[config.mk]
export PLATFORM = asap7
export DESIGN_NAME = forex_update_ctrl
export DESIGN_NICKNAME = d
export VERILOG_FILES = /design/src/rtl/forex_update_ctrl.sv
export SDC_FILE = /design/constraint.sdc
export NUM_CORES = 1
export LEC_CHECK = 0
export ABC_AREA = 1
export BUFFER_PORTS_ARGS = -buffer_cell BUFx2_ASAP7_75t_R
export CAP_MARGIN = 20
export CORE_MARGIN = 1.5
export CORE_UTILIZATION = 30
export CORNER = WC
export DETAILED_ROUTE_END_ITERATION = 8
export GPL_TIMING_DRIVEN = 0
export PLACE_DENSITY = 0.57
export SYNTH_ARGS = -nofsm -noshare
export SYNTH_HDL_FRONTEND = slang
export SYNTH_SLANG_ARGS = --single-unit
[constraint.sdc]
# times in ps, capacitances in fF
create_clock -name clk -period 1050 [get_ports clk]
set_input_delay 52.5 -clock clk [delete_from_list [all_inputs] [get_ports clk]]
set_output_delay 52.5 -clock clk [all_outputs]
set_load 5 [all_outputs]
[src/rtl/forex_update_ctrl.sv]
// Avalon-MM front end that queues currency-graph edge updates and streams them
// to the arbitrage engine, then sequences engine runs and a done interrupt.
module forex_update_ctrl #(
  parameter int NODE_W     = 4,
  parameter int WEIGHT_W   = 32,
  parameter int FIFO_DEPTH = 8,
  parameter int AUTO_RUN   = 1
) (
  input  logic                clk,
  input  logic                reset_n,
  input  logic                chipselect,
  input  logic                write,
  input  logic                read,
  input  logic [2:0]          address,
  input  logic [31:0]         writedata,
  output logic [31:0]         readdata,
  output logic [NODE_W-1:0]   upd_src,
  output logic [NODE_W-1:0]   upd_dst,
  output logic [WEIGHT_W-1:0] upd_weight,
  output logic                upd_valid,
  input  logic                upd_ready,
  output logic                engine_start,
  input  logic                engine_done,
  output logic                irq
);

  localparam int PTR_W = (FIFO_DEPTH > 1) ? $clog2(FIFO_DEPTH) : 1;
  localparam int CNT_W = PTR_W + 1;
  localparam int ENT_W = 2*NODE_W + WEIGHT_W;

  typedef enum logic [1:0] {IDLE, DRAIN, START, WAIT} state_t;

  state_t             state;
  logic [ENT_W-1:0]   mem [FIFO_DEPTH];
  logic [PTR_W-1:0]   wr_ptr, rd_ptr;
  logic [CNT_W-1:0]   count;
  logic [NODE_W-1:0]  src_q, dst_q;
  logic               start_pending, overflow, done_flag;

  logic wr_en, rd_en, wr_src, push_req, ctrl_wr;
  logic do_start, do_clear, do_flush;
  logic empty, full, pop, push, ovf_set, last_pop;
  logic [31:0] status;

  assign wr_en    = chipselect & write;
  assign rd_en    = chipselect & read;
  assign wr_src   = wr_en && (address == 3'd0);
  assign push_req = wr_en && (address == 3'd1);
  assign ctrl_wr  = wr_en && (address == 3'd2);
  assign do_start = ctrl_wr & writedata[0];
  assign do_clear = ctrl_wr & writedata[1];
  assign do_flush = ctrl_wr & writedata[2];

  assign empty    = (count == '0);
  assign full     = (count == CNT_W'(FIFO_DEPTH));

  // Flush overrides any same-cycle pop; a full queue still accepts when a slot frees now.
  assign upd_valid = (state == DRAIN) && !empty;
  assign pop       = upd_valid && upd_ready && !do_flush;
  assign push      = push_req && !do_flush && (!full || pop);
  assign ovf_set   = push_req && !do_flush && full && !pop;
  assign last_pop  = pop && (count == CNT_W'(1)) && !push;

  assign {upd_src, upd_dst, upd_weight} = upd_valid ? mem[rd_ptr] : '0;
  assign engine_start = (state == START);
  assign irq          = done_flag;

  assign status = {16'(count), 11'b0, start_pending, overflow, done_flag,
                   (state != IDLE), full};

  always_ff @(posedge clk or negedge reset_n) begin
    if (!reset_n) begin
      wr_ptr <= '0;
      rd_ptr <= '0;
      count  <= '0;
      for (int i = 0; i < FIFO_DEPTH; i++) mem[i] <= '0;
    end else if (do_flush) begin
      wr_ptr <= '0;
      rd_ptr <= '0;
      count  <= '0;
    end else begin
      if (push) begin
        mem[wr_ptr] <= {src_q, dst_q, writedata[WEIGHT_W-1:0]};
        wr_ptr      <= wr_ptr + 1'b1;
      end
      if (pop) rd_ptr <= rd_ptr + 1'b1;
      case ({push, pop})
        2'b10:   count <= count + 1'b1;
        2'b01:   count <= count - 1'b1;
        default: count <= count;
      endcase
    end
  end

  always_ff @(posedge clk or negedge reset_n) begin
    if (!reset_n) begin
      src_q    <= '0;
      dst_q    <= '0;
      readdata <= '0;
    end else begin
      if (wr_src) begin
        src_q <= writedata[2*NODE_W-1:NODE_W];
        dst_q <= writedata[NODE_W-1:0];
      end
      if (rd_en) begin
        case (address)
          3'd0:    readdata <= status;
          3'd1:    readdata <= 32'({src_q, dst_q});
          default: readdata <= '0;
        endcase
      end
    end
  end

  always_ff @(posedge clk or negedge reset_n) begin
    if (!reset_n) begin
      state         <= IDLE;
      start_pending <= 1'b0;
      overflow      <= 1'b0;
      done_flag     <= 1'b0;
    end else begin
      case (state)
        IDLE: begin
          if (!empty)             state <= DRAIN;
          else if (start_pending) state <= START;
        end
        DRAIN: begin
          if (do_flush)
            state <= IDLE;
          else if (empty || last_pop)
            state <= ((AUTO_RUN != 0) || start_pending) ? START : IDLE;
        end
        START:   state <= WAIT;
        WAIT:    if (engine_done) state <= IDLE;
        default: state <= IDLE;
      endcase

      // A start written during START survives so the extra run is not lost.
      if (do_start)            start_pending <= 1'b1;
      else if (state == START) start_pending <= 1'b0;

      if (ovf_set)       overflow <= 1'b1;
      else if (do_clear) overflow <= 1'b0;

      if ((state == WAIT) && engine_done) done_flag <= 1'b1;
      else if (do_clear)                  done_flag <= 1'b0;
    end
  end

endmodule

; Yosys cells after proc, flatten, opt, wreduce, memory -nomap -nowiden
; Cells that the tools add are included.
[totals]
latch_bits = 0
in_bits = 42
ram_bits = 0
out_inout_bits = 75
register_bits = 375
romBits = 0
memories = 0
[op_classes]
add_sub_neg = 4
bitwise = 8
div_mod_pow = 0
n_mul = 0
eq_ne = 12
n_mux = 25
n_lt_le_gt_ge = 3
reduce_logical = 33
n_shift = 0
[op_table]
columns = op, n
row1 = $bwmux 320, 1
row2 = $mux 40, 4
row3 = $bmux 40 s3, 1
row4 = $demux 40 s3, 1
row5 = $pmux 20 s2, 1
row6 = $logic_and 1x1->1, 14
row7 = $mux 3, 4
row8 = $reduce_bool 2->1, 6
row9 = $mux 2, 5
row10 = $ge 4x4->1 const B, 2
row11 = $not 3->4, 2
row12 = $pmux 2 s4, 1
row13 = $pmux 4 s2, 1
row14 = $add 3x1->3 const B, 2
row15 = $eq 2x2->1 const B, 3
row16 = $and 1x1->1, 5
row17 = $logic_not 1->1, 5
row18 = $mux 1, 5
row19 = $add 4x1->4 const B, 1
row20 = $eq 2x1->1 const B, 2
row21 = $eq 4x1->1 const B, 1
row22 = $eq 4x4->1 const B, 1
row23 = $logic_not 4->1, 1
row24 = $lt 4x1->1 const B, 1
row25 = 14 further kinds, 15

; Depth between registers and ports, before layout
; Gate-level depths: netlist of the first run.
[depth]
depth_word = 13
ltp_mapped = 10

; Least setup slack after synthesis of the first run
; OpenSTA, ideal clock, no wires.
[synth_timing]
path_kind = reg-to-reg
from = reg state[0]
to = reg mem[49] (netlist name)
t_required_ps = 1009.8
setup_slack_ps = 551.1
path_stages_with_launch = 11
setup_time_ps = 40.2
t_arrival_ps = 458.8
period_less_slack_ps = 498.9
path_cell_list = DFFASRHQNx1 INVx3 NAND2x2 AOI21x1 NAND2x1 OAI21x1 AND2x2 BUFx12f NAND3x2 BUFx4f OAI21x1
[synth_via]
elab_chain_len = 7
[synth_lines]
columns = item, line
row1 = "start, declared", 33  ; state_t state;
row2 = "start signal, assigned", 131  ; state <= ((AUTO_RUN != 0) || start_pending) ? START : IDLE;
row3 = $eq 2x1->1, 58  ; assign upd_valid = (state == DRAIN) && !empty;
row4 = $logic_and 1x1->1, 58
row5 = $logic_and 1x1->1 (2 in a row), 59  ; assign pop = upd_valid && upd_ready && !do_flush;
row6 = $logic_or 1x1->1, 60  ; assign push = push_req && !do_flush && (!full || pop);
row7 = $logic_and 1x1->1, 60
row8 = $reduce_and 2->1 (no line), --
row9 = "end signal, assigned by index", 83  ; mem[wr_ptr] <= {src_q, dst_q, writedata[WEIGHT_W-1:0]};
row10 = "end, declared", 34  ; logic [ENT_W-1:0] mem [FIFO_DEPTH];
; Every way passes these cells.
; A chain may end at the register's enable or synchronous reset.

; Worst setup path after layout of the first run
[layout_timing]
from = reg rd_ptr[0]
to = out upd_weight[21]
[layout_via]
elab_chain_len = 5
[layout_lines]
columns = item, line
row1 = "start, declared", 35  ; logic [PTR_W-1:0] wr_ptr, rd_ptr;
row2 = "start signal, assigned", 86  ; if (pop) rd_ptr <= rd_ptr + 1'b1;
row3 = $not 3->4 (not written as such), 64  ; assign {upd_src, upd_dst, upd_weight} = upd_valid ? mem[rd_ptr] : '0;
row4 = $bmux 40 s3, 64
row5 = $mux 40 (not written as such) (2 in a row), 64
row6 = $mux 40, 64
row7 = "end, declared", 19  ; output logic [WEIGHT_W-1:0] upd_weight,
; Every way passes these cells. The select of a mux whose other input is x is not followed.

==> reports/metrics.csv, run 1 <==
metric,value,unit
crit_path_max_fanout,10,
multi_input_area,130,um2
fmax,1280,MHz
io_pins,117,
core,986,um2
cp_common_cell,BUFx2,
holdWs,3.56,ps
vdd_drop_max,0.00172,V
status,completed,
busiest_layer,M2,
min_path_cells,5,
root_buffer,BUFx8,
routed-wl-m3,4.65,mm
rsz0062_at_grt,no,
regArea,135,um2
synth_cell_types,33,
cp_cell_sequence,BUFx2 -> INVx1 -> NOR2x1 -> BUFx2 -> BUFx2 -> AOI221x1 -> AOI221x1 -> BUFx2,
initial_core_util,0.302,
m3_usage,0.193,
grt_pass1_wl,13.4,mm
final_hold_viol_count,0,
cpPeakStageDelay,92,ps
slew_headroom,0.271,
layout-drive-gt1-share,0.218,
setup_viol,0,
grt_overflow,0,
arrival,727,ps
use_m4,0.0314,
min_period,779,ps
reg2reg_depth,11,
p_per_area,4050,nW/um2
r2r-end,mem[169]$_DFFE_PN0P_,
drt_iter0_drc,429,
p_leak,3540,nW
worst_setup_path_start_kind,flop,
m4_length,1.20,mm
cp_top_family,buffers and inverters,
place_inst,2866,
htreeDepth,1,
wl_per_cell,3.19,um
rr_startpoint,state[0]$_DFFE_PN0P_,
skew,17.6,ps
fin_crit_sh,0.742,
yosysWarningCount,1,
ys_seq_area_frac,0.451,
r2r_setup_slack,408,ps
fill_cells,4676,
hp-class,in -> reg,
use_m2,0.216,
min_to,mem[187]$_DFFE_PN0P_,
fp.dieH,34.5,um
synth_top_area_frac,0.451,
tightest_slew,233,ps
syn_area_per_cell,0.142,um2
fp.dieW,34.5,um
grt_max_degree,66,
setup_ws,271,ps
ys_ff_latch,355,
required,998,ps
synth.area.top_cells,"DFFASRHQNx1 (45%), OAI21x1 (24%), INVx1 (5.5%)",
mostFrequentLayoutCells,"OAI21x1 (619), INVx1 (372), DFFASRHQNx1 (355), TIEHIx1 (355), BUFx2 (326)",
clkLatencyLatePin,140,ps
syn_inst,2100,
antenna_cells,0,
core.rowCount,116,
cap_violations,0,
cp_num_buf_inv,5,
path_clk_slew,23,ps
syn-cell-area,298,um2
synth_area_leader_cell,DFFASRHQNx1,
final_common_cell,OAI21x1,
critPathKind,reg -> out,
endpoint_kind,output pin,
wl_m2,3.42,mm
gp_congestion,0.597,
viasPerCell,7.67,
nets,2724,
postRouteWirelength,9.53,mm
drt_pass1_iterations,4,
portBuffers,96,
drt.antenna.violating_nets,0,
numCtsBuffers,22,
clockBufferDepth,3,
holdCritStartpoint,writedata[27],
pre_cts_ws,422,ps
cp_slowest_cell,BUFx2,
drc,0,
area_growth,16.6,%
hpwl,6.52,mm
maxSlewViolCount,0,
grt_pass1_vias,20000,
dieArea,1190,um2
stdcell_count,2988,
cts.sinks,355,
vias,22900,
grt_usage,0.0937,
cts_tree,done,
tns,0,ps
stage by stage:
step / cell area, um2 / util / power [mW]
6_report: 348 / 0.353 / 1.41
4_1_cts: 348 / 0.353 / 1.41
2_1_floorplan: 315 / - / 0.977
3_5_place_dp: 333 / 0.337 / 1.16
5_1_grt: 348 / 0.353 / 1.45
3_3_place_gp: 330 / 0.335 / 1.15
layout make-up:
class                           count  share of cell area
Sequential cell                   355               0.387
Multi-Input combinational cell   1163               0.372
Buffer                            206              0.0508
Inverter                          374              0.0472
Tie cell                          375              0.0472
Timing Repair Buffer              185              0.0450
Tap cell                          291              0.0244
Clock buffer                       32              0.0242
Clock inverter                      7             0.00172
repair_timing:
action | CTS | global route
resized for setup | 0 | 0
endpoints found under the hold margin | 334 | 0
hold buffers | 83 | 0
setup buffers | 0 | 0
per-layer routing:
metal / vias up / part of all wire
M6: 4 / 0
M3: 1777 / 0.49
M7: - / 0.0018
M1: 7648 / -
M2: 13300 / 0.36
M4: 174 / 0.13
M5: 4 / 0.025
report_power, final:
group | internal (mW) | leakage [nW] | switching [mW]
Sequential | 0.362 | 731 | 0.0428
Clock | 0.134 | 190 | 0.116
Combinational | 0.272 | 2620 | 0.478
Total | 0.769 | 3540 | 0.637
worst min-delay path, stage by stage:
cell,delay [ps]
BUFx2,24
BUFx2,28
BUFx2,28
NAND2x1,17
OAI21x1,12
logic make-up (layout without fill, tap and decap cells):
| family | Yosys count | after routing | share of synthesized area |
|---|---|---|---|
| XOR/XNOR | 4 | 4 | 0.00215 |
| buffers and inverters | 580 | 804 | 0.114 |
| AND/OR/NAND/NOR | 215 | 215 | 0.0704 |
| flip-flops | 355 | 355 | 0.451 |
| AO/OA/AOI/OAI | 944 | 944 | 0.362 |
| other | 2 | 375 | 0.000293 |
worst max path at each step:
| stage | start | to | slack [ps] | depth (start not counted) |
|---|---|---|---|---|
| after floorplan | state[0]$_DFFE_PN0P_ | mem[49]$_DFFE_PN0P_ | 551 | 10 |
| after global placement | reset_n | mem[171]$_DFFE_PN0P_ | -188 | 1 |
| after detailed placement | rd_ptr[0]$_DFFE_PN0P_ | upd_weight[21] | 422 | 7 |
| after CTS | rd_ptr[0]$_DFFE_PN0P_ | upd_weight[21] | 274 | 7 |
| after global routing | rd_ptr[0]$_DFFE_PN0P_ | upd_dst[3] | 252 | 8 |
| final | rd_ptr[0]$_DFFE_PN0P_ | upd_weight[21] | 271 | 8 |
sequential cells by signal, indices dropped and copies added (netlist names):
name / count
count: 4
rd_ptr: 3
dst_q: 4
wr_ptr: 3
readdata: 12
state: 2
src_q: 4
overflow: 1
mem: 320
irq: 1
start_pending: 1
synthesized netlist by cell type:
cell / number
AND2x2: 9
AND3x1: 31
AND3x2: 1
AO21x1: 130
AO221x1: 29
AO22x1: 5
AO32x1: 2
AOI211x1: 2
AOI21x1: 4
AOI221x1: 24
BUFx12f: 1
BUFx2: 146
BUFx3: 31
BUFx4f: 1
BUFx6f: 27
DFFASRHQNx1: 355
INVx1: 372
INVx2: 1
INVx3: 1
NAND2x1: 109
NAND2x2: 2
NAND3x1: 3
NAND3x2: 8
NOR2x1: 39
NOR3x2: 1
OA211x2: 20
OA21x2: 109
OAI21x1: 619
OR2x2: 1
OR3x1: 11
TIEHIx1: 1
TIELOx1: 1
XOR2x2: 4
No activity file was read; power rests on OpenSTA's default activity.
==> run 2, diff against run 1 <==
Settings changed: PLACE_DENSITY 0.57 to 0.59.
Clock period 1050 ps to 650 ps, I/O delays scaled along.
==> reports/metrics.csv, run 2 (synthesized netlist as in run 1, its figures left out) <==
metric,value,unit
status,completed,
holdWs,2.96,ps
m4_length,1.02,mm
tns,0,ps
maxSlewViolCount,0,
endpoint_kind,output pin,
cts.sinks,355,
drt.antenna.violating_nets,0,
portBuffers,96,
drt_iter0_drc,453,
wl_m2,3.31,mm
vdd_drop_max,0.00267,V
worst_setup_path_start_kind,flop,
viasPerCell,7.47,
r2r_setup_slack,21,ps
grt_pass1_wl,12.8,mm
tightest_slew,181,ps
cts_tree,done,
reg2reg_depth,12,
hpwl,6.31,mm
fmax,1550,MHz
wl_per_cell,2.99,um
final_hold_viol_count,0,
critPathKind,reg -> out,
p_leak,3730,nW
grt_pass1_vias,19300,
routed-wl-m3,4.57,mm
grt_max_degree,67,
postRouteWirelength,9.12,mm
cap_violations,0,
gp_congestion,0.588,
drc,0,
initial_core_util,0.302,
required,618,ps
grt_usage,0.0892,
area_growth,19.2,%
fin_crit_sh,0.992,
pre_cts_ws,55.5,ps
place_inst,2866,
numCtsBuffers,22,
arrival,612,ps
root_buffer,BUFx8,
clockBufferDepth,3,
min_period,645,ps
antenna_cells,0,
setup_ws,5.08,ps
fill_cells,4846,
core.rowCount,116,
setup_viol,0,
mostFrequentLayoutCells,"OAI21x1 (619), INVx1 (369), DFFASRHQNx1 (355), TIEHIx1 (355), BUFx2 (325)",
largest_reg_flops,320,
htreeDepth,1,
nets,2785,
hp-class,in -> reg,
final_common_cell,OAI21x1,
drt_pass1_iterations,5,
io_pins,117,
top_register,mem,
min_path_cells,4,
fp.dieH,34.5,um
vias,22800,
top_regs,"mem (320), readdata (12)",
core,986,um2
grt_overflow,0,
dieArea,1190,um2
path_clk_slew,29,ps
crit_path_max_fanout,10,
clkLatencyLatePin,134,ps
layout-drive-gt1-share,0.237,
skew,10.9,ps
stdcell_count,3049,
final_core_util,0.360,
slew_headroom,0.434,
p_per_area,6560,nW/um2
fp.dieW,34.5,um
run 2: path summary, 6_finish.rpt:
check                                      start              endpoint
setup reg to reg            count[2]$_DFFE_PN0P_  mem[186]$_DFFE_PN0P_
min in group asynchronous                reset_n  mem[238]$_DFFE_PN0P_
hold reg to reg             mem[176]$_DFFE_PN0P_  mem[176]$_DFFE_PN0P_
max in group asynchronous                reset_n   mem[58]$_DFFE_PN0P_
hold / removal                      writedata[8]   mem[88]$_DFFE_PN0P_
setup / recovery           rd_ptr[1]$_DFFE_PN0P_         upd_weight[2]
run 2: final cells by class:
type | instances | area, um2 | share of cell area
sequential | 355 | 135 | 0.379
multi-input combinational | 1163 | 130 | 0.365
timing repair buffer | 249 | 21.7 | 0.0612
buffer | 203 | 18.7 | 0.0526
inverter | 374 | 16.4 | 0.0463
tie | 375 | 16.4 | 0.0462
clock buffer | 34 | 9.01 | 0.0254
tap | 291 | 8.49 | 0.0239
clock inverter | 5 | 0.452 | 0.00127
run 2: timing repair:
action,4_1_cts,5_1_grt
setup buffers,3,10
hold buffers,132,0
endpoints found under the setup margin,40,37
cloned,0,2
endpoints found under the hold margin,457,0
pin swaps,0,13
run 2: through the flow:
step | power [mW] | cell area, um2
6_report | 2.33 | 355
4_1_cts | 2.30 | 353
5_1_grt | 2.41 | 355
3_3_place_gp | 1.85 | 330
2_1_floorplan | 1.58 | 315
3_5_place_dp | 1.85 | 333
run 2: per-layer routing:
layer,up-vias,global-route usage,share of wire
M4,172,0.0219,0.11
M1,7769,-,-
M3,1491,0.188,0.50
M5,0,0.0147,0.025
M2,13300,0.209,0.36
M6,0,0,0
M7,-,0,0
run 2: worst max-delay path, stage by stage (launching register included):
cell and delay (ps):
DFFASRHQNx1 118, BUFx6f 43, BUFx3 30, NOR2x2 18
BUFx3 37, BUFx6f 39, BUFx4f 50, AOI221x1 34
AOI221x1 40, BUFx2 58
run 2: power by group:
group / switching, mW / internal [mW] / leakage [nW] / total [mW]
sequential: 0.0684 / 0.585 / 731 / 0.654
combinational: 0.773 / 0.485 / 2800 / 1.26
clock: 0.188 / 0.230 / 200 / 0.418
